Note: the PDK is modified. The flow below ran on IHP SG13G2 with a modified .lib file, in which the cells' delays, pin capacitances and power were randomly rescaled. The results are therefore not those of the original IHP SG13G2. The other PDK files (.lef, .gds, wire RC) are unchanged.

==> src/rtl/rr_mux_sel_arbiter.sv <==
// Round-robin arbiter driving the select of a W-bit N:1 mux; one beat per grant.
// Optional stall timeout with forced release is enabled by defining ARB_TIMEOUT_EN.
module rr_mux_sel_arbiter #(
   parameter int unsigned N       = 4,
   parameter int unsigned M       = 2,
   parameter int unsigned TIMEOUT = 15
) (
   input  logic         i_clk,
   input  logic         i_rst,
   input  logic [N-1:0] i_req,
   output logic [N-1:0] o_grant,
   output logic [M-1:0] o_sel,
   output logic         o_out_valid,
   input  logic         i_out_ready,
   output logic         o_timeout
);

   typedef enum logic [0:0] {StIdle, StGrant} state_e;

   state_e       r_state;
   logic [M-1:0] r_ptr;
   logic [M-1:0] r_sel;
   logic [N-1:0] r_grant;
   logic         r_out_valid;
   logic         r_timeout;

`ifdef ARB_TIMEOUT_EN
   localparam int unsigned CntW = $clog2(TIMEOUT + 1);
   logic [CntW-1:0] r_stall_cnt;
`else
   // Stall limit only matters with the timeout feature; keep the parameter referenced.
   logic w_unused_timeout;
   assign w_unused_timeout = ^32'(TIMEOUT);
`endif

   // Returns {found, index} of the first requester at or after start, wrapping mod N.
   function automatic logic [M:0] pick(input logic [N-1:0] req, input logic [M-1:0] start);
      logic [M:0]   res;
      logic [M-1:0] idx_m;
      int unsigned  idx;
      res = '0;
      for (int unsigned k = 0; k < N; k++) begin
         idx   = (32'(start) + k) % N;
         idx_m = M'(idx);
         if (!res[M] && req[idx_m]) res = {1'b1, idx_m};
      end
      return res;
   endfunction

   logic [M:0]   w_idle_pick;
   logic [M:0]   w_next_pick;
   logic [M-1:0] w_sel_inc;
   logic [N-1:0] w_idle_onehot;
   logic [N-1:0] w_next_onehot;

   always_comb begin
      w_sel_inc     = (r_sel == M'(N - 1)) ? '0 : r_sel + M'(1);
      w_idle_pick   = pick(i_req, r_ptr);
      w_next_pick   = pick(i_req, w_sel_inc);
      w_idle_onehot = N'(1) << w_idle_pick[M-1:0];
      w_next_onehot = N'(1) << w_next_pick[M-1:0];
   end

   always_ff @(posedge i_clk) begin
      if (i_rst) begin
         r_state     <= StIdle;
         r_ptr       <= '0;
         r_sel       <= '0;
         r_grant     <= '0;
         r_out_valid <= 1'b0;
         r_timeout   <= 1'b0;
`ifdef ARB_TIMEOUT_EN
         r_stall_cnt <= '0;
`endif
      end else begin
         r_timeout <= 1'b0;
`ifdef ARB_TIMEOUT_EN
         r_stall_cnt <= '0;
`endif
         unique case (r_state)
            StIdle: begin
               if (w_idle_pick[M]) begin
                  r_sel       <= w_idle_pick[M-1:0];
                  r_grant     <= w_idle_onehot;
                  r_out_valid <= 1'b1;
                  r_state     <= StGrant;
               end
            end
            StGrant: begin
               // out_valid is always set in this state, so ready alone completes the beat.
               if (i_out_ready) begin
                  r_ptr <= w_sel_inc;
                  if (w_next_pick[M]) begin
                     r_sel   <= w_next_pick[M-1:0];
                     r_grant <= w_next_onehot;
                  end else begin
                     r_grant     <= '0;
                     r_out_valid <= 1'b0;
                     r_state     <= StIdle;
                  end
               end else if (!i_req[r_sel]) begin
                  r_grant     <= '0;
                  r_out_valid <= 1'b0;
                  r_state     <= StIdle;
`ifdef ARB_TIMEOUT_EN
               end else if (r_stall_cnt == CntW'(TIMEOUT - 1)) begin
                  r_ptr       <= w_sel_inc;
                  r_grant     <= '0;
                  r_out_valid <= 1'b0;
                  r_timeout   <= 1'b1;
                  r_state     <= StIdle;
               end else begin
                  r_stall_cnt <= r_stall_cnt + CntW'(1);
`endif
               end
            end
            default: r_state <= StIdle;
         endcase
      end
   end

   assign o_grant     = r_grant;
   assign o_sel       = r_sel;
   assign o_out_valid = r_out_valid;
   assign o_timeout   = r_timeout;

endmodule

==> config.mk <==
export PLATFORM = ihp-sg13g2
export DESIGN_NAME = rr_mux_sel_arbiter
export DESIGN_NICKNAME = d
export VERILOG_FILES = /design/src/rtl/rr_mux_sel_arbiter.sv
export SDC_FILE = /design/constraint.sdc
export NUM_CORES = 1
export LEC_CHECK = 0
export BUFFER_PORTS_ARGS = -buffer_cell sg13g2_buf_2
export CAP_MARGIN = 20
export CELL_PAD_IN_SITES_DETAIL_PLACEMENT = 1
export CELL_PAD_IN_SITES_GLOBAL_PLACEMENT = 2
export CORE_MARGIN = 25
export CORE_UTILIZATION = 38
export CTS_BUF_LIST = sg13g2_buf_4 sg13g2_buf_8 sg13g2_buf_16
export CTS_CLUSTER_SIZE = 4
export DETAILED_ROUTE_END_ITERATION = 10
export HOLD_SLACK_MARGIN = 0.12
export LIB_FILES = /design/modified/sg13g2_stdcell_typ_1p20V_25C.lib
export PLACE_DENSITY_LB_ADDON = 0.1
export SKIP_LAST_GASP = 1
export SLEW_MARGIN = 30
export SYNTH_ARGS = -nofsm -noshare
export SYNTH_HDL_FRONTEND = slang
export SYNTH_SLANG_ARGS = --single-unit
==> constraint.sdc <==
create_clock -name i_clk -period 1.9 [get_ports i_clk]
set_input_delay 0.38 -clock i_clk [delete_from_list [all_inputs] [get_ports i_clk]]
set_output_delay 0.38 -clock i_clk [all_outputs]
set_load 0.03 [all_outputs]
==> ihp-sg13g2_excerpts/config.mk <==
# From ihp-sg13g2/config.mk (excerpt)
# A value set with ?= is a default, which the design's own settings replace.
export DONT_USE_CELLS += \
sg13g2_lgcp_1 \
sg13g2_sighold \
sg13g2_slgcp_1 \
sg13g2_dfrbp_2
export CORE_MARGIN ?= 17.5
export PLACE_DENSITY ?= 0.65
export MIN_ROUTING_LAYER    ?= Metal2
export MAX_ROUTING_LAYER    ?= Metal5
==> ihp-sg13g2_excerpts/tech.lef <==
# From ihp-sg13g2/lef/sg13g2_tech.lef (excerpt)
LAYER Metal2
  TYPE ROUTING ;
  DIRECTION VERTICAL ;
  PITCH 0.48 ;
  WIDTH 0.20 ;
END Metal2
LAYER Metal3
  TYPE ROUTING ;
  DIRECTION HORIZONTAL ;
  PITCH 0.42 ;
  WIDTH 0.20 ;
END Metal3
LAYER Metal4
  TYPE ROUTING ;
  DIRECTION VERTICAL ;
  PITCH 0.48 ;
  WIDTH 0.20 ;
END Metal4
LAYER Metal5
  TYPE ROUTING ;
  DIRECTION HORIZONTAL ;
  PITCH 0.42 ;
  WIDTH 0.20 ;
END Metal5
# From ihp-sg13g2/lef/sg13g2_stdcell.lef (excerpt)
SITE CoreSite
  CLASS CORE ;
  SIZE 0.48 BY 3.78 ;
END CoreSite
==> ihp-sg13g2_excerpts/setRC.tcl <==
# From ihp-sg13g2/setRC.tcl (excerpt)
# Resistance in kohm and capacitance in pF, per um of wire. Final timing uses extracted values instead.
set_layer_rc -layer Metal2 -resistance 2.53519E-03 -capacitance 1.69121E-04
set_layer_rc -layer Metal3 -resistance 1.54329E-03 -capacitance 1.82832E-04
set_layer_rc -layer Metal4 -resistance 6.31424E-04 -capacitance 1.66454E-04
set_layer_rc -layer Metal5 -resistance 6.84051E-04 -capacitance 8.57431E-05
set_wire_rc -signal -resistance 2.07259E-03 -capacitance 1.73072E-04
set_wire_rc -clock -resistance 2.48603E-03 -capacitance 1.44812E-04
==> ihp-sg13g2_excerpts/modified/cells.lib <==
/* modified .lib (not the original values) */
/* Excerpt of the modified library that the flow read. Cells: for some kinds of gate, the type with
   the most instances after synthesis of run 1. It also covers part of the worst setup path after
   layout of run 1. Delay tables are given for some arcs of that path, cut to the rows and columns
   near its slews and loads. Where several tables fit an arc's edges, the slowest sets its delay;
   tables that set no delay on this path are left out. The other tables are samples, cut to their
   first index points. Everything else is left out. */
/* /design/modified/sg13g2_stdcell_typ_1p20V_25C.lib (modified) */
library (sg13g2_stdcell_typ_1p20V_25C) {
  delay_model : table_lookup;
  capacitive_load_unit (1,pf);
  leakage_power_unit : "1pW";
  time_unit : "1ns";
  voltage_unit : "1V";
  nom_voltage : 1.2;
  power_lut_template (POWER_7x7ds1) {
    variable_1 : input_transition_time;
    variable_2 : total_output_net_capacitance;
  }
  lu_table_template (TIMING_DELAY_7x7ds1) {
    variable_1 : input_net_transition;
    variable_2 : total_output_net_capacitance;
  }
  power_lut_template (passive_POWER_7x1ds1) {
    variable_1 : input_transition_time;
  }
  cell (sg13g2_a21oi_1) {
    area : 9.072;
    cell_leakage_power : 88.1473;
    pin (Y) {
      direction : "output";
      function : "!((A1*A2)+B1)";
      max_capacitance : 0.3;
      internal_power () {
        related_pin : "B1";
        rise_power (POWER_7x7ds1) {
          index_1 ("0.0186, 0.0966");
          index_2 ("0.001, 0.0234, 0.039");
          values ( \
            "0.00220478, 0.00264468, 0.0026041", \
            "0.00214634, 0.00240001, 0.00244723" \
          );
        }
      }
    }
    pin (A1) {
      direction : "input";
      capacitance : 0.00286322;
      rise_capacitance : 0.00283662;
      fall_capacitance : 0.00288982;
    }
    pin (A2) {
      direction : "input";
      capacitance : 0.00289702;
      rise_capacitance : 0.00294103;
      fall_capacitance : 0.002853;
    }
    pin (B1) {
      direction : "input";
      capacitance : 0.00273438;
      rise_capacitance : 0.00280136;
      fall_capacitance : 0.0026674;
    }
  }
  cell (sg13g2_a221oi_1) {
    area : 14.5152;
    pin (Y) {
      direction : "output";
      function : "!((A1*A2)+(B1*B2)+C1)";
      max_capacitance : 0.3;
      timing () {
        related_pin : "B2";
        timing_sense : negative_unate;
        timing_type : combinational;
        when : "(A1 * !A2 * B1 * !C1)";
        cell_rise (TIMING_DELAY_7x7ds1) {
          index_1 ("0.0186, 0.0966");
          index_2 ("0.001, 0.0234, 0.039");
          values ( \
            "0.0815754, 0.233244, 0.337556", \
            "0.103563, 0.256568, 0.361134" \
          );
        }
      }
    }
    pin (A1) {
      direction : "input";
      capacitance : 0.00281822;
      rise_capacitance : 0.00279419;
      fall_capacitance : 0.00284226;
    }
    pin (A2) {
      direction : "input";
      capacitance : 0.00285235;
      rise_capacitance : 0.00289822;
      fall_capacitance : 0.00280648;
    }
    pin (B1) {
      direction : "input";
      capacitance : 0.0027783;
      rise_capacitance : 0.0027704;
      fall_capacitance : 0.00278621;
    }
    pin (B2) {
      direction : "input";
      capacitance : 0.00286956;
      rise_capacitance : 0.00293099;
      fall_capacitance : 0.00280814;
    }
    pin (C1) {
      direction : "input";
      capacitance : 0.0027131;
      rise_capacitance : 0.0027867;
      fall_capacitance : 0.00263951;
    }
  }
  cell (sg13g2_and2_1) {
    area : 9.072;
    cell_leakage_power : 85.3182;
    pin (X) {
      direction : "output";
      function : "(A*B)";
      max_capacitance : 0.3;
      timing () {
        related_pin : "A";
        timing_sense : positive_unate;
        timing_type : combinational;
        cell_rise (TIMING_DELAY_7x7ds1) {
          index_1 ("0.0186, 0.0966");
          index_2 ("0.001, 0.0234");
          values ( \
            "0.0510491, 0.104013", \
            "0.0758351, 0.129549" \
          );
        }
      }
    }
    pin (A) {
      direction : "input";
      capacitance : 0.00175437;
      rise_capacitance : 0.00175562;
      fall_capacitance : 0.00175311;
    }
    pin (B) {
      direction : "input";
      capacitance : 0.00174992;
      rise_capacitance : 0.00178675;
      fall_capacitance : 0.00171309;
    }
  }
  cell (sg13g2_buf_1) {
    area : 7.2576;
    pin (X) {
      direction : "output";
      function : "A";
      max_capacitance : 0.3;
      timing () {
        related_pin : "A";
        timing_sense : positive_unate;
        timing_type : combinational;
        cell_rise (TIMING_DELAY_7x7ds1) {
          index_1 ("0.0966, 0.174");
          index_2 ("0.001, 0.0234, 0.039");
          values ( \
            "0.113675, 0.204442, 0.264239", \
            "0.14219, 0.233967, 0.29365" \
          );
        }
      }
    }
    pin (A) {
      direction : "input";
      capacitance : 0.00194652;
      rise_capacitance : 0.00197175;
      fall_capacitance : 0.00192128;
    }
  }
  cell (sg13g2_buf_8) {
    area : 23.5872;
    cell_leakage_power : 664.982;
    pin (X) {
      direction : "output";
      function : "A";
      max_capacitance : 2.4;
    }
    pin (A) {
      direction : "input";
      capacitance : 0.00736657;
      rise_capacitance : 0.00748961;
      fall_capacitance : 0.00724354;
    }
  }
  cell (sg13g2_dfrbpq_1) {
    area : 48.9888;
    cell_leakage_power : 296.099;
    pin (Q) {
      direction : "output";
      function : "IQ";
      max_capacitance : 0.3;
      timing () {
        related_pin : "CLK";
        timing_sense : non_unate;
        timing_type : rising_edge;
        cell_rise (TIMING_DELAY_7x7ds1) {
          index_1 ("0.0186, 0.0966, 0.174");
          index_2 ("0.001, 0.0234, 0.039");
          values ( \
            "0.148496, 0.210478, 0.251628", \
            "0.184189, 0.246717, 0.287977", \
            "0.208574, 0.270987, 0.312237" \
          );
        }
      }
    }
    pin (CLK) {
      direction : "input";
      capacitance : 0.00265889;
      rise_capacitance : 0.00285058;
      fall_capacitance : 0.00243526;
      internal_power () {
        rise_power (passive_POWER_7x1ds1) {
          index_1 ("0.0186, 0.0966, 0.174");
          values ( \
            "0.0109363, 0.0105539, 0.01058" \
          );
        }
      }
    }
    pin (D) {
      direction : "input";
      capacitance : 0.00136284;
      rise_capacitance : 0.00135315;
      fall_capacitance : 0.00137253;
    }
    pin (RESET_B) {
      direction : "input";
      capacitance : 0.00488319;
      rise_capacitance : 0.00489273;
      fall_capacitance : 0.00487524;
    }
    ff (IQ,IQN) {
      clear : "RESET_B'";
      clocked_on : "CLK";
      next_state : "D";
    }
  }
  cell (sg13g2_inv_1) {
    area : 5.4432;
    cell_leakage_power : 31.5016;
    pin (Y) {
      direction : "output";
      function : "!(A)";
      max_capacitance : 0.3;
      timing () {
        related_pin : "A";
        timing_sense : negative_unate;
        timing_type : combinational;
        cell_rise (TIMING_DELAY_7x7ds1) {
          index_1 ("0.0186, 0.0966, 0.174");
          index_2 ("0.001, 0.0234");
          values ( \
            "0.0242663, 0.100178", \
            "0.0470034, 0.150307", \
            "0.058362, 0.190015" \
          );
        }
      }
    }
    pin (A) {
      direction : "input";
      capacitance : 0.00217926;
      rise_capacitance : 0.00221859;
      fall_capacitance : 0.00213994;
    }
  }
  cell (sg13g2_mux4_1) {
    area : 38.1024;
    cell_leakage_power : 464.975;
    pin (X) {
      direction : "output";
      function : "(A0*(!S0*!S1))+(A1*(S0*!S1))+(A2*(!S0*S1))+(A3*(S0*S1))";
      max_capacitance : 0.3;
      timing () {
        related_pin : "A0";
        timing_sense : positive_unate;
        timing_type : combinational;
        cell_rise (TIMING_DELAY_7x7ds1) {
          index_1 ("0.0186, 0.0966, 0.174");
          index_2 ("0.001, 0.0234, 0.039");
          values ( \
            "0.125119, 0.197629, 0.238549", \
            "0.155106, 0.227739, 0.268675", \
            "0.180183, 0.253679, 0.294633" \
          );
        }
      }
    }
    pin (A0) {
      direction : "input";
      capacitance : 0.00183638;
      rise_capacitance : 0.00186508;
      fall_capacitance : 0.00180769;
    }
    pin (A1) {
      direction : "input";
      capacitance : 0.00182143;
      rise_capacitance : 0.00184836;
      fall_capacitance : 0.0017945;
    }
    pin (A2) {
      direction : "input";
      capacitance : 0.00183549;
      rise_capacitance : 0.00186305;
      fall_capacitance : 0.00180794;
    }
    pin (A3) {
      direction : "input";
      capacitance : 0.00187625;
      rise_capacitance : 0.00190304;
      fall_capacitance : 0.00184947;
    }
    pin (S0) {
      direction : "input";
      capacitance : 0.00544419;
      rise_capacitance : 0.00648824;
      fall_capacitance : 0.00440015;
    }
    pin (S1) {
      direction : "input";
      capacitance : 0.00331191;
      rise_capacitance : 0.00334838;
      fall_capacitance : 0.00327545;
    }
  }
  cell (sg13g2_nand2_1) {
    area : 7.2576;
    pin (Y) {
      direction : "output";
      function : "!(A*B)";
      max_capacitance : 0.3;
      timing () {
        related_pin : "A";
        timing_sense : negative_unate;
        timing_type : combinational;
        cell_fall (TIMING_DELAY_7x7ds1) {
          index_1 ("0.0966, 0.174");
          index_2 ("0.001, 0.0234");
          values ( \
            "0.0465795, 0.145727", \
            "0.05788, 0.177054" \
          );
        }
      }
    }
    pin (A) {
      direction : "input";
      capacitance : 0.00227988;
      rise_capacitance : 0.00231284;
      fall_capacitance : 0.00224693;
    }
    pin (B) {
      direction : "input";
      capacitance : 0.00235271;
      rise_capacitance : 0.00244586;
      fall_capacitance : 0.00225956;
    }
  }
  cell (sg13g2_nand2b_1) {
    area : 9.072;
    cell_leakage_power : 131.19;
    pin (Y) {
      direction : "output";
      function : "!(!A_N*B)";
      max_capacitance : 0.3;
    }
    pin (A_N) {
      direction : "input";
      capacitance : 0.00177132;
      rise_capacitance : 0.00179496;
      fall_capacitance : 0.00174769;
    }
    pin (B) {
      direction : "input";
      capacitance : 0.00239004;
      rise_capacitance : 0.00248353;
      fall_capacitance : 0.00229656;
    }
  }
  cell (sg13g2_nor2_1) {
    area : 7.2576;
    cell_leakage_power : 54.7295;
    pin (Y) {
      direction : "output";
      function : "!(A+B)";
      max_capacitance : 0.3;
      timing () {
        related_pin : "A";
        timing_sense : negative_unate;
        timing_type : combinational;
        cell_rise (TIMING_DELAY_7x7ds1) {
          index_1 ("0.0186, 0.0966");
          index_2 ("0.001, 0.0234");
          values ( \
            "0.0515959, 0.212688", \
            "0.080701, 0.250969" \
          );
        }
      }
      internal_power () {
        related_pin : "B";
        rise_power (POWER_7x7ds1) {
          index_1 ("0.0186, 0.0966, 0.174");
          index_2 ("0.001, 0.0234, 0.039");
          values ( \
            "0.00203968, 0.00242118, 0.00242347", \
            "0.00196351, 0.00218989, 0.00222233", \
            "0.00210421, 0.0021697, 0.00218708" \
          );
        }
      }
    }
    pin (A) {
      direction : "input";
      capacitance : 0.00252376;
      rise_capacitance : 0.00250011;
      fall_capacitance : 0.00254742;
    }
    pin (B) {
      direction : "input";
      capacitance : 0.00242282;
      rise_capacitance : 0.002484;
      fall_capacitance : 0.00236163;
    }
  }
  cell (sg13g2_o21ai_1) {
    area : 9.072;
    cell_leakage_power : 74.7176;
    pin (Y) {
      direction : "output";
      function : "!((A1+A2)*B1)";
      max_capacitance : 0.3;
      timing () {
        related_pin : "A2";
        timing_sense : negative_unate;
        timing_type : combinational;
        cell_fall (TIMING_DELAY_7x7ds1) {
          index_1 ("0.0186, 0.0966");
          index_2 ("0.001, 0.0234, 0.039");
          values ( \
            "0.0550514, 0.187142, 0.277004", \
            "0.0875918, 0.236237, 0.32726" \
          );
        }
      }
    }
    pin (A1) {
      direction : "input";
      capacitance : 0.00242752;
      rise_capacitance : 0.00249421;
      fall_capacitance : 0.00236082;
    }
    pin (A2) {
      direction : "input";
      capacitance : 0.00240523;
      rise_capacitance : 0.00253983;
      fall_capacitance : 0.00227064;
    }
    pin (B1) {
      direction : "input";
      capacitance : 0.00231093;
      rise_capacitance : 0.00237573;
      fall_capacitance : 0.00224614;
    }
  }
  cell (sg13g2_or4_1) {
    area : 14.5152;
    cell_leakage_power : 73.2243;
    pin (X) {
      direction : "output";
      function : "(A+B+C+D)";
      max_capacitance : 0.3;
      timing () {
        related_pin : "C";
        timing_sense : positive_unate;
        timing_type : combinational;
        cell_fall (TIMING_DELAY_7x7ds1) {
          index_1 ("0.0186, 0.0966, 0.174");
          index_2 ("0.001, 0.0234");
          values ( \
            "0.221097, 0.336326", \
            "0.25518, 0.37126", \
            "0.283597, 0.400813" \
          );
        }
      }
    }
    pin (A) {
      direction : "input";
      capacitance : 0.00251021;
      rise_capacitance : 0.00252299;
      fall_capacitance : 0.00249744;
    }
    pin (B) {
      direction : "input";
      capacitance : 0.00242224;
      rise_capacitance : 0.00245628;
      fall_capacitance : 0.0023882;
    }
    pin (C) {
      direction : "input";
      capacitance : 0.00239046;
      rise_capacitance : 0.00243991;
      fall_capacitance : 0.00234102;
    }
    pin (D) {
      direction : "input";
      capacitance : 0.00231082;
      rise_capacitance : 0.00241197;
      fall_capacitance : 0.00220967;
    }
  }
  cell (sg13g2_tiehi) {
    area : 7.2576;
    cell_leakage_power : 55.7435;
    pin (L_HI) {
      direction : "output";
      function : "1";
    }
  }
}
# results with the modified .lib
## After elaboration in Yosys (flattened, before gate mapping)

Cells that the tools add are included.

| cells by class | value |
|---|---|
| add/sub/neg operators | 7 |
| multiply operators | 0 |
| divide/modulo/power cells | 0 |
| magnitude comparators | 9 |
| equal/unequal tests | 6 |
| shifts and indexed selects | 2 |
| multiplexer cells | 46 |
| bitwise logic cells | 1 |
| reductions and logical operators | 16 |

Operators by type and width:

| operator | number |
|---|---|
| < comparator 2 x 3 -> 1 bit (second input constant) | 9 |
| 2-to-1 mux 3 bit | 8 |
| binary-select mux 1 bit (select 2 bit) | 9 |
| 2-to-1 mux 1 bit | 17 |
| 2-to-1 mux 4 bit | 4 |
| adder 2 bit (second input constant) | 4 |
| 2-to-1 mux 2 bit | 4 |
| case mux 4 bit (2 select lines) | 1 |
| left shift 1 x 2 -> 4 bit (first input constant) | 2 |
| adder 2 x 1 -> 2 bit (second input constant) | 3 |
| logical AND 1 bit | 6 |
| zero test 1 bit | 6 |
| != test 3 bit (second input constant) | 2 |
| AND reduction 3 bit | 2 |
| != test 2 bit (second input constant) | 2 |
| case mux 1 bit (2 select lines) | 2 |
| case mux 2 bit (2 select lines) | 1 |
| AND reduction 2 bit | 2 |
| equality test 2 bit (second input constant) | 1 |
| != test 2 x 1 -> 1 bit (second input constant) | 1 |
| inverter 1 bit | 1 |

| word-level totals | value |
|---|---|
| register bits | 10 |
| bits in latches | 0 |
| memory bits (writable) | 0 |
| memory bits (read-only) | 0 |
| input bits | 7 |
| output and inout bits | 8 |
| word-level logic and storage cells | 92 |
| memories | 0 |

## Logic depth before layout (Yosys ltp)

Gate-level depths: netlist of run 1.

| logic depth | value |
|---|---|
| depth after elaboration | 18 |
| depth in mapped cells | 6 |
| depth with buffers taken out | 5 |

## Worst setup path before layout of run 1

No wires, ideal clock.

| timing | value |
|---|---|
| path kind | input-to-reg |
| from | input port i_req[3] |
| to | register r_grant[0] (netlist: o_grant[0]) |
| library setup time | 0.125 ns |
| arrival | 1.078 ns |
| data required time | 1.775 ns |
| path slack | 0.697 ns |
| cell stages on the path | 6 |
| path buffers | 1 |
| path through | buf_4 -> mux2_2 -> a22oi_1 -> o21ai_1 -> or4_1 -> a221oi_1 |

| between the ends | value |
|---|---|
| cells in the longest elaborated chain, start to end | 16 |
| elaborated cells on any way between the ends | 47 |
| classes of those cells | eq/ne (2); shift (2); mux (30); reduce/logical (13) |

RTL lines:

| what | line | RTL |
|---|---|---|
| start, declared | 10 | `input logic [N-1:0] i_req,` |
| binary-select mux 1 bit (select 2 bit) | 45 | `if (!res[M] && req[idx_m]) res = {1'b1, idx_m};` |
| 2-to-1 mux 1 bit (implied by the code) | 45 |  |
| 2-to-1 mux 3 bit | 45 |  |
| zero test 1 bit | 45 |  |
| logical AND 1 bit | 45 |  |
| 2-to-1 mux 3 bit | 45 |  |
| zero test 1 bit | 45 |  |
| logical AND 1 bit | 45 |  |
| 2-to-1 mux 3 bit | 45 |  |
| zero test 1 bit | 45 |  |
| logical AND 1 bit | 45 |  |
| 2-to-1 mux 3 bit | 45 |  |
| left shift 1 x 2 -> 4 bit | 61 | `w_next_onehot = N'(1) << w_next_pick[M-1:0];` |
| 2-to-1 mux 4 bit | 93 | `if (w_next_pick[M]) begin` |
| 2-to-1 mux 4 bit | 91 | `if (i_out_ready) begin` |
| case mux 4 bit (2 select lines) | 80 | `unique case (r_state)` |
| end signal, assigned | 84 | `r_grant <= w_idle_onehot;` |
| end signal, assigned | 95 | `r_grant <= w_next_onehot;` |
| end, declared | 23 | `logic [N-1:0] r_grant;` |

Parallel ways exist; a longest one is shown, timed or not. The select of a mux whose other input is x is not followed.
A chain may end at the register's enable or synchronous reset.

## Worst setup path after layout of run 1

| timing | value |
|---|---|
| from | register r_sel[1] (netlist: o_sel[1]) |
| to | register r_grant[0] (netlist: o_grant[0]) |

| between the ends | value |
|---|---|
| cells in the longest elaborated chain, start to end | 18 |
| elaborated cells on any way between the ends | 32 |
| classes of those cells | add/sub (4); eq/ne (2); shift (1); mux (18); reduce/logical (7) |

RTL lines:

| what | line | RTL |
|---|---|---|
| start, declared | 22 | `logic [M-1:0] r_sel;` |
| start signal, assigned | 83 | `r_sel <= w_idle_pick[M-1:0];` |
| start signal, assigned | 94 | `r_sel <= w_next_pick[M-1:0];` |
| parallel branches: the longest is 18 deep, another holds adder 2 x 1 -> 2 bit | n/a |  |

Parallel ways; which one is timed is not known. The select of a mux whose other input is x is not followed.

## Cells and area after synthesis of run 1, for the excerpt's cell types

Instances and area:

| cell type | number | area of all instances (µm²) |
|---|---|---|
| dfrbpq_1 | 10 | 489.9 |
| a21oi_1 | 10 | 90.7 |
| nor2_1 | 9 | 65.3 |
| inv_1 | 9 | 49.0 |
| a221oi_1 | 7 | 101.6 |
| o21ai_1 | 6 | 54.4 |
| nand2b_1 | 5 | 45.4 |
| nand2_1 | 5 | 36.3 |
| and2_1 | 4 | 36.3 |
| buf_8 | 2 | 47.2 |
| or4_1 | 2 | 29.0 |
| buf_1 | 2 | 14.5 |
| mux4_1 | 1 | 38.1 |
| tiehi | 1 | 7.3 |
| other types (18) | 31 | 361.0 |
| total | 104 | 1466.0 |

## Cell delays on the worst setup path of the routed design of run 1

Extracted parasitics: loads include the wires, and delays are computed at the effective capacitance, not at the whole load.

| start of the path | value |
|---|---|
| path kind | reg-to-reg |
| launch clock arrival | 0.2327 ns |

Arcs:

| cell type | timing arc | edge in and out | wire delay to the input (ns) | slew at the input (ns) | fanout | load capacitance (pF) | arc delay (ns) |
|---|---|---|---|---|---|---|---|
| dfrbpq_1 | CLK to Q | rise to rise | 0.0000 | 0.0534 | 8 | 0.0306 | 0.2456 |
| buf_1 | A to X | rise to rise | 0.0005 | 0.1234 | 4 | 0.0160 | 0.1843 |
| nand2_1 | A to Y | rise to fall | 0.0002 | 0.1020 | 2 | 0.0078 | 0.0776 |
| a21oi_1 | A2 to Y | fall to rise | 0.0001 | 0.0589 | 1 | 0.0045 | 0.0686 |
| o21ai_1 | A2 to Y | rise to fall | 0.0000 | 0.0548 | 2 | 0.0128 | 0.1438 |
| or4_1 | C to X | fall to fall | 0.0002 | 0.1326 | 1 | 0.0060 | 0.2942 |
| a221oi_1 | B2 to Y | fall to rise | 0.0000 | 0.0676 | 1 | 0.0023 | 0.1043 |

| end of the path | value |
|---|---|
| arrival | 1.3523 ns |
| data required time | 2.0135 ns |
| path slack | 0.6612 ns |

# results with the modified .lib
==> flow_summary.json, run 1 <==
{
  "cpMaxStageDelayCell": "or4_1",
  "die_y_um": 112.1,
  "core-area_um2": 3716,
  "synth_seq_cells": 10,
  "placedCellCount": 124,
  "clock_sinks": 10,
  "rows": 16,
  "fmax_mhz": 807.2,
  "swShare": 0.2312,
  "worstMarginPinSlew_ns": 0.2922,
  "finClkSkew_ns": 0.0005292,
  "status": "completed",
  "grt_start_max_net_pins": 9,
  "cp_cell_sequence": "buf_1 > nand2_1 > a21oi_1 > o21ai_1 > or4_1 > a221oi_1",
  "clock_power_share": 0.185,
  "slowest_delay_ns": 0.29,
  "cts_tree": "built",
  "hold_path.class": "in2reg",
  "synth_cells": 104,
  "place.port_buffers": 13,
  "groute.usage.overall": 0.03525,
  "power_leakage_uw": 0.1131,
  "seqPwrFrac": 0.585,
  "wl_per_cell_um": 23.26,
  "drt_pass1_iterations": 4,
  "cts_resized": 0,
  "clkTransAtPathRegs_ns": 0.05,
  "vias_per_cell": 6.039,
  "arrival_ns": 1.35,
  "crit_type": "reg2reg",
  "cp_data_required_time_ns": 2.01,
  "drc": 0,
  "taps": 0,
  "final_cell_mix": "buf_2 (13), a21oi_1 (10), dfrbpq_1 (10), tiehi (10)",
  "ioPinCount": 15,
  "final-instance-count-excl-fill": 127,
  "endpoint_kind": "flip-flop",
  "numCtsBuffers": 3,
  "relSlewSlack": 0.8835,
  "switching_power_uw": 125.0,
  "num_vias": 767,
  "drt.antenna.violating_nets": 0,
  "cts_buffer_depth": 2,
  "routed_wl_um": 2954,
  "hold_violations": 0,
  "slew_violations": 0,
  "fin_tns_setup_ns": 0,
  "gp_congestion": 0.4668,
  "ir_drop_mv": 1.454,
  "synth-warning-count": 1,
  "grt_pass1_wl_um": 4917,
  "synth-main-ff-cell": "dfrbpq_1",
  "cts_root_buf": "buf_4",
  "cts_hold_buf": 0,
  "start_util": 0.3945,
  "first_iter_violations": 42,
  "antenna_found_initial": 0,
  "overflow": 0,
  "die_x_um": 112.1,
  "postCtsSetupBuffers": 0,
  "worstSkewPairLatency_ns": 0.23,
  "antenna_cells": 0,
  "synth_cell_types": 32,
  "layout_commonest_cell": "buf_2",
  "area_delta_synth_final_pct": 11.63,
  "ys_seq_area_frac": 0.3342,
  "syn_area_per_cell_um2": 14.10,
  "combPwrFrac": 0.231,
  "drv_fanout": 0,
  "critPathMaxFanout": 8,
  "htreeDepth": 1,
  "grt_pass1_vias": 814,
  "layout.nets": 136,
  "dp_hpwl_um": 2461,
  "p_per_area_nw_per_um2": 330.4,
  "syn_area_um2": 1466,
  "rsz0062_at_grt": "no",
  "dieArea_um2": 12570,
  "setup_viol": 0,
  "drive_gt1_frac": 0.1654,
  "setup.worst_path.start_class": "flip-flop",
  "period_share": 0.6520,
  "fin_crit_ns": 1.239,
  "internal_power_uw": 415.6,
  "maxCapViolCount": 0
}
## routing by layer
| metal | routed length, µm | track usage |
|---|---|---|
| Metal2 | 1670 | 0.09386 |
| Metal3 | 1254 | 0.05219 |
| Metal4 | 28 | 0 |
| Metal5 | 0 | 0 |
## power groups by stage
stage	Sequential [µW]	Clock (µW)	Combinational [µW]
floorplan	329	0	85.6
global placement	321	0	124
detailed placement	321	0	125
CTS	316	103	126
global route	318	112	141
finish	316	100	125
## final timing paths
path / startpoint / endpoint / slack [ns] / depth (start not counted)
setup / recovery: o_sel[1]$_SDFFE_PP0P_ / o_grant[0]$_SDFFE_PP0P_ / 0.66 / 6
setup reg to reg: o_sel[1]$_SDFFE_PP0P_ / o_grant[0]$_SDFFE_PP0P_ / 0.66 / 6
hold reg to reg: o_grant[0]$_SDFFE_PP0P_ / o_grant[0]$_SDFFE_PP0P_ / 0.28 / 2
hold / removal: i_rst / o_out_valid$_SDFFE_PP0P_ / 0.27 / 2
## registers in the layout, indices dropped and copies added (netlist names)
name	count
o_sel	2
o_out_valid	1
r_state	1
o_grant	4
r_ptr	2
## cells in the mapped netlist (4+ instances only)
| cell type | n | area, µm² |
|---|---|---|
| nor2_1 | 9 | 65.32 |
| a21oi_1 | 10 | 90.72 |
| nand2b_1 | 5 | 45.36 |
| inv_1 | 9 | 48.99 |
| nand2_1 | 5 | 36.29 |
| a221oi_1 | 7 | 101.6 |
| nor3_1 | 4 | 36.29 |
| o21ai_1 | 6 | 54.43 |
| and2_1 | 4 | 36.29 |
| nor2b_1 | 8 | 72.58 |
| dfrbpq_1 | 10 | 489.9 |
## cell families after synthesis
kind of cell           after synthesis  synth area share
AND/OR/NAND/NOR                     46            0.3020
AO/OA/AOI/OAI                       28            0.2104
buffers and inverters               15           0.09159
flip-flops                          10            0.3342
multiplexers                         3           0.05198
other                                2          0.009902
## critical path: cells and delay by family, from the launching register on
kind	cells	cell delay (ns)
AOI/OAI and AO/OA	3	0.31
DFF	1	0.25
and+or+nand+nor	2	0.37
buffers and inverters	1	0.18
## layout make-up
cell class | count | area, µm²
tie cells | 11 | 79.83
flip-flops and latches | 10 | 489.9
clock buffers | 3 | 43.55
repair buffers | 17 | 147.0
multi-input cells | 77 | 827.4
fillers | 285 | 2079
inverters | 9 | 48.99
## metrics by stage
step           area, µm²  worst slack, ns  utilization  hold slack (ns)  power [µW]
6_report            1637           0.6612       0.4404           0.2697       540.8
2_1_floorplan       1531           0.6972            -           0.2737       414.4
5_1_grt             1637           0.5324       0.4404           0.2686       571.5
3_5_place_dp        1593           0.4107       0.4287           0.2729       446.3
3_3_place_gp        1593           0.4486       0.4287           0.2738       444.9
4_1_cts             1637           0.6508       0.4404           0.2685       545.5
Power figures use the tool's default switching activity.
==> run 2, diff against run 1 <==
- CORE_UTILIZATION: 38 -> 32
- clock period: 1.9 -> 1 ns (I/O delays scaled with it)
# results with the modified .lib
==> run 2 against run 1 <==
Against the previous run: the run now ends with negative setup slack unresolved; sequential power up 91%; non-clock buffer count is 32 higher; global-route usage hardly changed; first-iteration DRC count grew 55%; utilization increased by 2.3 points; clock-buffer cell count is the same; clock power rose by 98%; cell count increased by 26%; worst setup slack worse by 0.71 ns; die area increased by 10%; worst hold slack worse by 0.099 ns.
==> flow_summary.json, run 2 (synthesis results as in run 1) <==
{
  "antenna_cells": 0,
  "cts_tree": "built",
  "final_cell_mix": "buf_1 (31), buf_2 (12), tiehi (10), inv_1 (9), a21oi_1 (9)",
  "status": "finished, violations left",
  "wl_per_cell_um": 22.74,
  "dieArea_um2": 13850,
  "crit_type": "reg2reg",
  "hold_path.class": "in2reg",
  "endpoint_kind": "flip-flop",
  "fin_ws_ns": -0.04510,
  "fmax_mhz": 956.8,
  "finClkSkew_ns": 0.0004786,
  "period_share": 1.045,
  "placedCellCount": 150,
  "cp_cell_sequence": "buf_1 > nand2_2 > a21o_1 > a221oi_1 > buf_1 > mux2_1 > a21oi_1",
  "layout.nets": 168,
  "final-instance-count-excl-fill": 160,
  "worstMarginPinSlew_ns": 0.3158,
  "setup.worst_path.end": "o_sel[0]$_SDFFE_PP0P_",
  "fin_crit_ns": 1.045,
  "worstSkewPairLatency_ns": 0.24,
  "numCtsBuffers": 3,
  "core-area_um2": 4318,
  "die_x_um": 117.7,
  "routed_wl_um": 3639,
  "hold_violations": 0,
  "stdcell_area_um2": 2003,
  "hold_ws_ns": 0.1709,
  "arrival_ns": 1.18,
  "setup_viol": 2,
  "drive_gt1_frac": 0.2500,
  "cts_root_buf": "buf_4",
  "violations": "negative setup slack",
  "cpMaxStageDelayCell": "dfrbpq_2",
  "htreeDepth": 1,
  "drv_fanout": 0,
  "grt_pass1_vias": 904,
  "clkTransAtPathRegs_ns": 0.06,
  "power_leakage_uw": 0.1269,
  "clock_sinks": 10,
  "drt_pass1_iterations": 4,
  "rsz0062_at_grt": "yes",
  "layout_commonest_cell": "buf_1",
  "cts_buffer_depth": 2,
  "grt_start_max_net_pins": 9,
  "taps": 0,
  "area_delta_synth_final_pct": 36.63,
  "antenna_found_initial": 0,
  "overflow": 0,
  "rows": 17,
  "place.port_buffers": 13,
  "drc": 0,
  "cts_hold_buf": 0,
  "grt_pass1_wl_um": 5515,
  "crit_top_cell": "buf_1",
  "dp_hpwl_um": 2934,
  "reg2reg_from": "o_sel[1]$_SDFFE_PP0P_",
  "num_vias": 885,
  "ioPinCount": 15,
  "setup.worst_path.start_class": "flip-flop",
  "rrSetupSlack_ns": -0.05,
  "r2r_end": "o_sel[0]$_SDFFE_PP0P_",
  "drt.antenna.violating_nets": 0,
  "first_iter_violations": 65,
  "reg2reg_depth": 7,
  "fin_util": 0.4639,
  "die_y_um": 117.7,
  "p_per_area_nw_per_um2": 559.3,
  "relSlewSlack": 0.8741,
  "largest_register_ff_count": 4,
  "cp_data_required_time_ns": 1.13,
  "gp_congestion": 0.4680,
  "critPathLaunch": "o_sel[1]$_SDFFE_PP0P_",
  "fin_tns_setup_ns": -0.08811,
  "maxCapViolCount": 0,
  "groute.usage.overall": 0.03557,
  "start_util": 0.3395,
  "vias_per_cell": 5.531,
  "ir_drop_mv": 2.866,
  "slew_violations": 0,
  "slowest_delay_ns": 0.22,
  "critPathMaxFanout": 8,
  "dpl_cell_area_um2": 1787
}
## run 2: cell count changes in the layout (fill, tap and decap cells not counted), moves of 4 or more
cell and change:
buf_1 +27, buf_8 +4, dfrbpq_1 -4, dfrbpq_2 +4
nor2b_1 -4, nor2b_2 +4
## run 2: per-stage QoR
step	worst slack, ns	power, µW
after CTS	-0.04261	1095
after global routing	-0.1265	1181
after global placement	-0.2346	875.0
after floorplan	-0.05312	788.6
final	-0.04510	1120
after detailed placement	-0.2155	882.0
## run 2: worst max-delay path: cells and delay by family, from the launching register on
family	cells	cell delay (ns)
AO/OA/AOI/OAI	3	0.29
buffers and inverters	2	0.27
flip-flops	1	0.22
multiplexers	1	0.10
AND/OR/NAND/NOR	1	0.05
## run 2: worst min-delay path by stage
| stage | from | to | slack [ns] | cells past startpoint |
|---|---|---|---|---|
| 2_1_floorplan | r_ptr[0]$_SDFFE_PP0P_ | r_ptr[0]$_SDFFE_PP0P_ | 0.27 | 2 |
| 3_3_place_gp | o_grant[1]$_SDFFE_PP0P_ | o_grant[1]$_SDFFE_PP0P_ | 0.27 | 2 |
| 3_5_place_dp | o_grant[0]$_SDFFE_PP0P_ | o_grant[0]$_SDFFE_PP0P_ | 0.27 | 2 |
| 4_1_cts | i_rst | o_grant[0]$_SDFFE_PP0P_ | 0.16 | 2 |
| 5_1_grt | i_rst | o_out_valid$_SDFFE_PP0P_ | 0.18 | 2 |
| 6_report | i_rst | o_out_valid$_SDFFE_PP0P_ | 0.17 | 2 |
## run 2: area by class of cell
type	count	area, µm²
clock buffer	3	43.55
multi-input combinational	77	869.1
timing repair buffer	49	457.2
sequential	10	497.1
tie	11	79.83
clock inverter	1	5.443
fill	332	2315
inverter	9	50.80
## run 2: what timing repair did
action / in CTS / in global routing
setup buffers: 2 / 4
gates resized for setup: 4 / 19
pin swaps: 2 / 10
setup endpoints to repair: 6 / 8
## run 2: layer usage
layer	track usage	vias up	routed length (µm)	part of all wire
Metal4	0	0	111	0.031
Metal5	0	-	0	0
Metal3	0.05547	22	1488	0.41
Metal2	0.09091	386	2039	0.56
Metal1	-	477	-	-
## run 2: report_power, final
group | total [µW] | switching [µW] | internal [µW]
logic | 320 | 160 | 160
registers | 602 | 21.1 | 581
clock network | 198 | 88.2 | 110
total | 1120 | 269 | 851
==> run 3, diff against run 2 <==
- CELL_PAD_IN_SITES_GLOBAL_PLACEMENT: 2 -> 1
- CORE_AREA: not set -> 25 25 88 91
- CORE_MARGIN: 25 -> not set
- CORE_UTILIZATION: 32 -> not set
- DIE_AREA: not set -> 0 0 113 116
# results with the modified .lib
==> run 3 against run 2 <==
Against the previous run: largest power group unchanged; register-to-register slack about the same; the flow still finishes with violations (negative setup slack); sequential cell count unchanged; clock skew increased by 0.0049 ns; via count decreased by 4.7%; largest cell class unchanged; critical endpoint is now o_grant[0]$_SDFFE_PP0P_.
==> flow_summary.json, run 3 (synthesis results as in run 1) <==
{
  "place.port_buffers": 13,
  "placedCellCount": 141,
  "min_from": "i_rst",
  "drc": 0,
  "cp.depth": 6,
  "area_delta_synth_final_pct": 27.85,
  "cp_cell_sequence": "buf_8 > a21o_1 > and3_2 > nor2_2 > or4_1 > a221oi_1",
  "clkTransAtPathRegs_ns": 0.06,
  "hold_path.class": "in2reg",
  "die_y_um": 116,
  "drt-metal2-wl_um": 1955,
  "critPathMaxFanout": 7,
  "die_x_um": 113,
  "antenna_found_initial": 0,
  "first_iter_violations": 38,
  "overflow": 0,
  "fin_crit_ns": 1.036,
  "taps": 0,
  "final-instance-count-excl-fill": 149,
  "crit_buf_inv": 1,
  "violations": "negative setup slack",
  "relSlewSlack": 0.9050,
  "largest_register_ff_count": 4,
  "layout.nets": 157,
  "final_cell_mix": "buf_1 (22), buf_2 (12), a21oi_1 (10), tiehi (10), inv_1 (9)",
  "cts_root_buf": "buf_4",
  "wl_per_cell_um": 22.47,
  "worstMarginPinSlew_ns": 0.2382,
  "antenna_cells": 0,
  "htreeDepth": 1,
  "fillCellCount": 305,
  "cts_tree": "built",
  "whs_endpoint": "o_out_valid$_SDFFE_PP0P_",
  "dp_hpwl_um": 2674,
  "fmax_mhz": 965.0,
  "grt_start_max_net_pins": 9,
  "gp_congestion": 0.4763,
  "rrSetupSlack_ns": -0.04,
  "fin_ws_ns": -0.03623,
  "cp_data_required_time_ns": 1.12,
  "grt_pass1_vias": 833,
  "crit_type": "reg2reg",
  "grt_pass1_wl_um": 5148,
  "arrival_ns": 1.16,
  "rsz0062_at_grt": "yes",
  "cts_buffer_depth": 2,
  "finClkSkew_ns": 0.005420,
  "r2r_end": "o_grant[0]$_SDFFE_PP0P_",
  "worstSkewPairLatency_ns": 0.24,
  "reg2reg_depth": 6,
  "dr_wl_metal4_um": 77,
  "dieArea_um2": 13110,
  "p_per_area_nw_per_um2": 585.7,
  "num_vias": 843,
  "wl_metal3_um": 1315,
  "slew_violations": 0,
  "groute.usage.overall": 0.03562,
  "endpoint_kind": "flip-flop",
  "drive_gt1_frac": 0.2215,
  "crit_family": "simple AND/OR/NAND/NOR gates",
  "setup_viol": 1,
  "cpMaxStageDelayCell": "or4_1",
  "ioPinCount": 15,
  "drv_fanout": 0,
  "numCtsBuffers": 3,
  "period_share": 1.036,
  "maxCapViolCount": 0,
  "hold_violations": 0,
  "ir_drop_mv": 3.017,
  "power_leakage_uw": 0.1170,
  "vias_per_cell": 5.658,
  "rows": 17,
  "drt.antenna.violating_nets": 0,
  "core-area_um2": 4010,
  "fin_util": 0.4674,
  "layout_commonest_cell": "buf_1",
  "worstHoldPathCells": 2,
  "start_util": 0.3656,
  "top_layer": "Metal4",
  "routed_wl_um": 3348,
  "setup.worst_path.start_class": "flip-flop",
  "reg2reg_from": "o_sel[1]$_SDFFE_PP0P_",
  "clock_sinks": 10,
  "drt_pass1_iterations": 4,
  "status": "finished, violations left",
  "slowest_delay_ns": 0.26
}
## run 3: final cells by class
| cell class | instances | area (µm²) | area share |
|---|---|---|---|
| Clock buffer | 3 | 43.55 | 0.02323 |
| Timing Repair Buffer | 38 | 344.7 | 0.1839 |
| Inverter | 9 | 50.80 | 0.02711 |
| Tie cell | 11 | 79.83 | 0.04259 |
| Multi-Input combinational cell | 77 | 856.4 | 0.4569 |
| Sequential cell | 10 | 493.5 | 0.2633 |
| Clock inverter | 1 | 5.443 | 0.002904 |
## run 3: how the worst max path moves through the flow
stage,startpoint,end,slack (ns)
after global routing,o_sel[1]$_SDFFE_PP0P_,o_grant[0]$_SDFFE_PP0P_,-0.10
after global placement,i_req[2],o_grant[0]$_SDFFE_PP0P_,-0.19
after detailed placement,i_req[2],o_grant[0]$_SDFFE_PP0P_,-0.22
final,o_sel[1]$_SDFFE_PP0P_,o_grant[0]$_SDFFE_PP0P_,-0.04
after CTS,o_sel[1]$_SDFFE_PP0P_,o_grant[0]$_SDFFE_PP0P_,-0.06
after floorplan,o_sel[1]$_SDFFE_PP0P_,o_grant[0]$_SDFFE_PP0P_,-0.05
## run 3: per-layer routing
| metal | track usage | vias to the layer above |
|---|---|---|
| Metal1 | - | 454 |
| Metal2 | 0.09634 | 377 |
| Metal3 | 0.05067 | 12 |
| Metal4 | 0 | 0 |
| Metal5 | 0 | - |
## run 3: stage by stage
stage               total power (µW)  hold WS, ns  worst slack, ns  cell area [µm²]  TNS (ns)
floorplan                      788.6       0.2737         -0.05312             1533  -0.05312
global placement               864.5       0.2703          -0.1936             1722   -0.9160
detailed placement             870.5       0.2746          -0.2232             1722    -1.203
CTS                             1089       0.1608         -0.05740             1805   -0.1012
global route                    1165       0.1790          -0.1039             1874   -0.2258
finish                          1098       0.1740         -0.03623             1874  -0.03623
## run 3: repair_timing
| action | in CTS | in global routing |
|---|---|---|
| setup buffers | 0 | 4 |
| hold buffers | 0 | 0 |
| pin swaps | 2 | 7 |
| endpoints found under the setup margin | 6 | 8 |
| resized for setup | 5 | 9 |
## run 3: power breakdown
group          internal [µW]  total (µW)  switching [µW]
combinational            144         293             149
sequential               579         601            21.8
clock                    110         203            93.2
total                    833        1100             264
## run 3: worst register-to-register path, delay by kind of cell, from the launching register on
| kind | cells | stage delay [ns] |
|---|---|---|
| AO/OA/AOI/OAI | 2 | 0.16 |
| AND/OR/NAND/NOR | 3 | 0.42 |
| flip-flops | 1 | 0.22 |
| buffers and inverters | 1 | 0.11 |
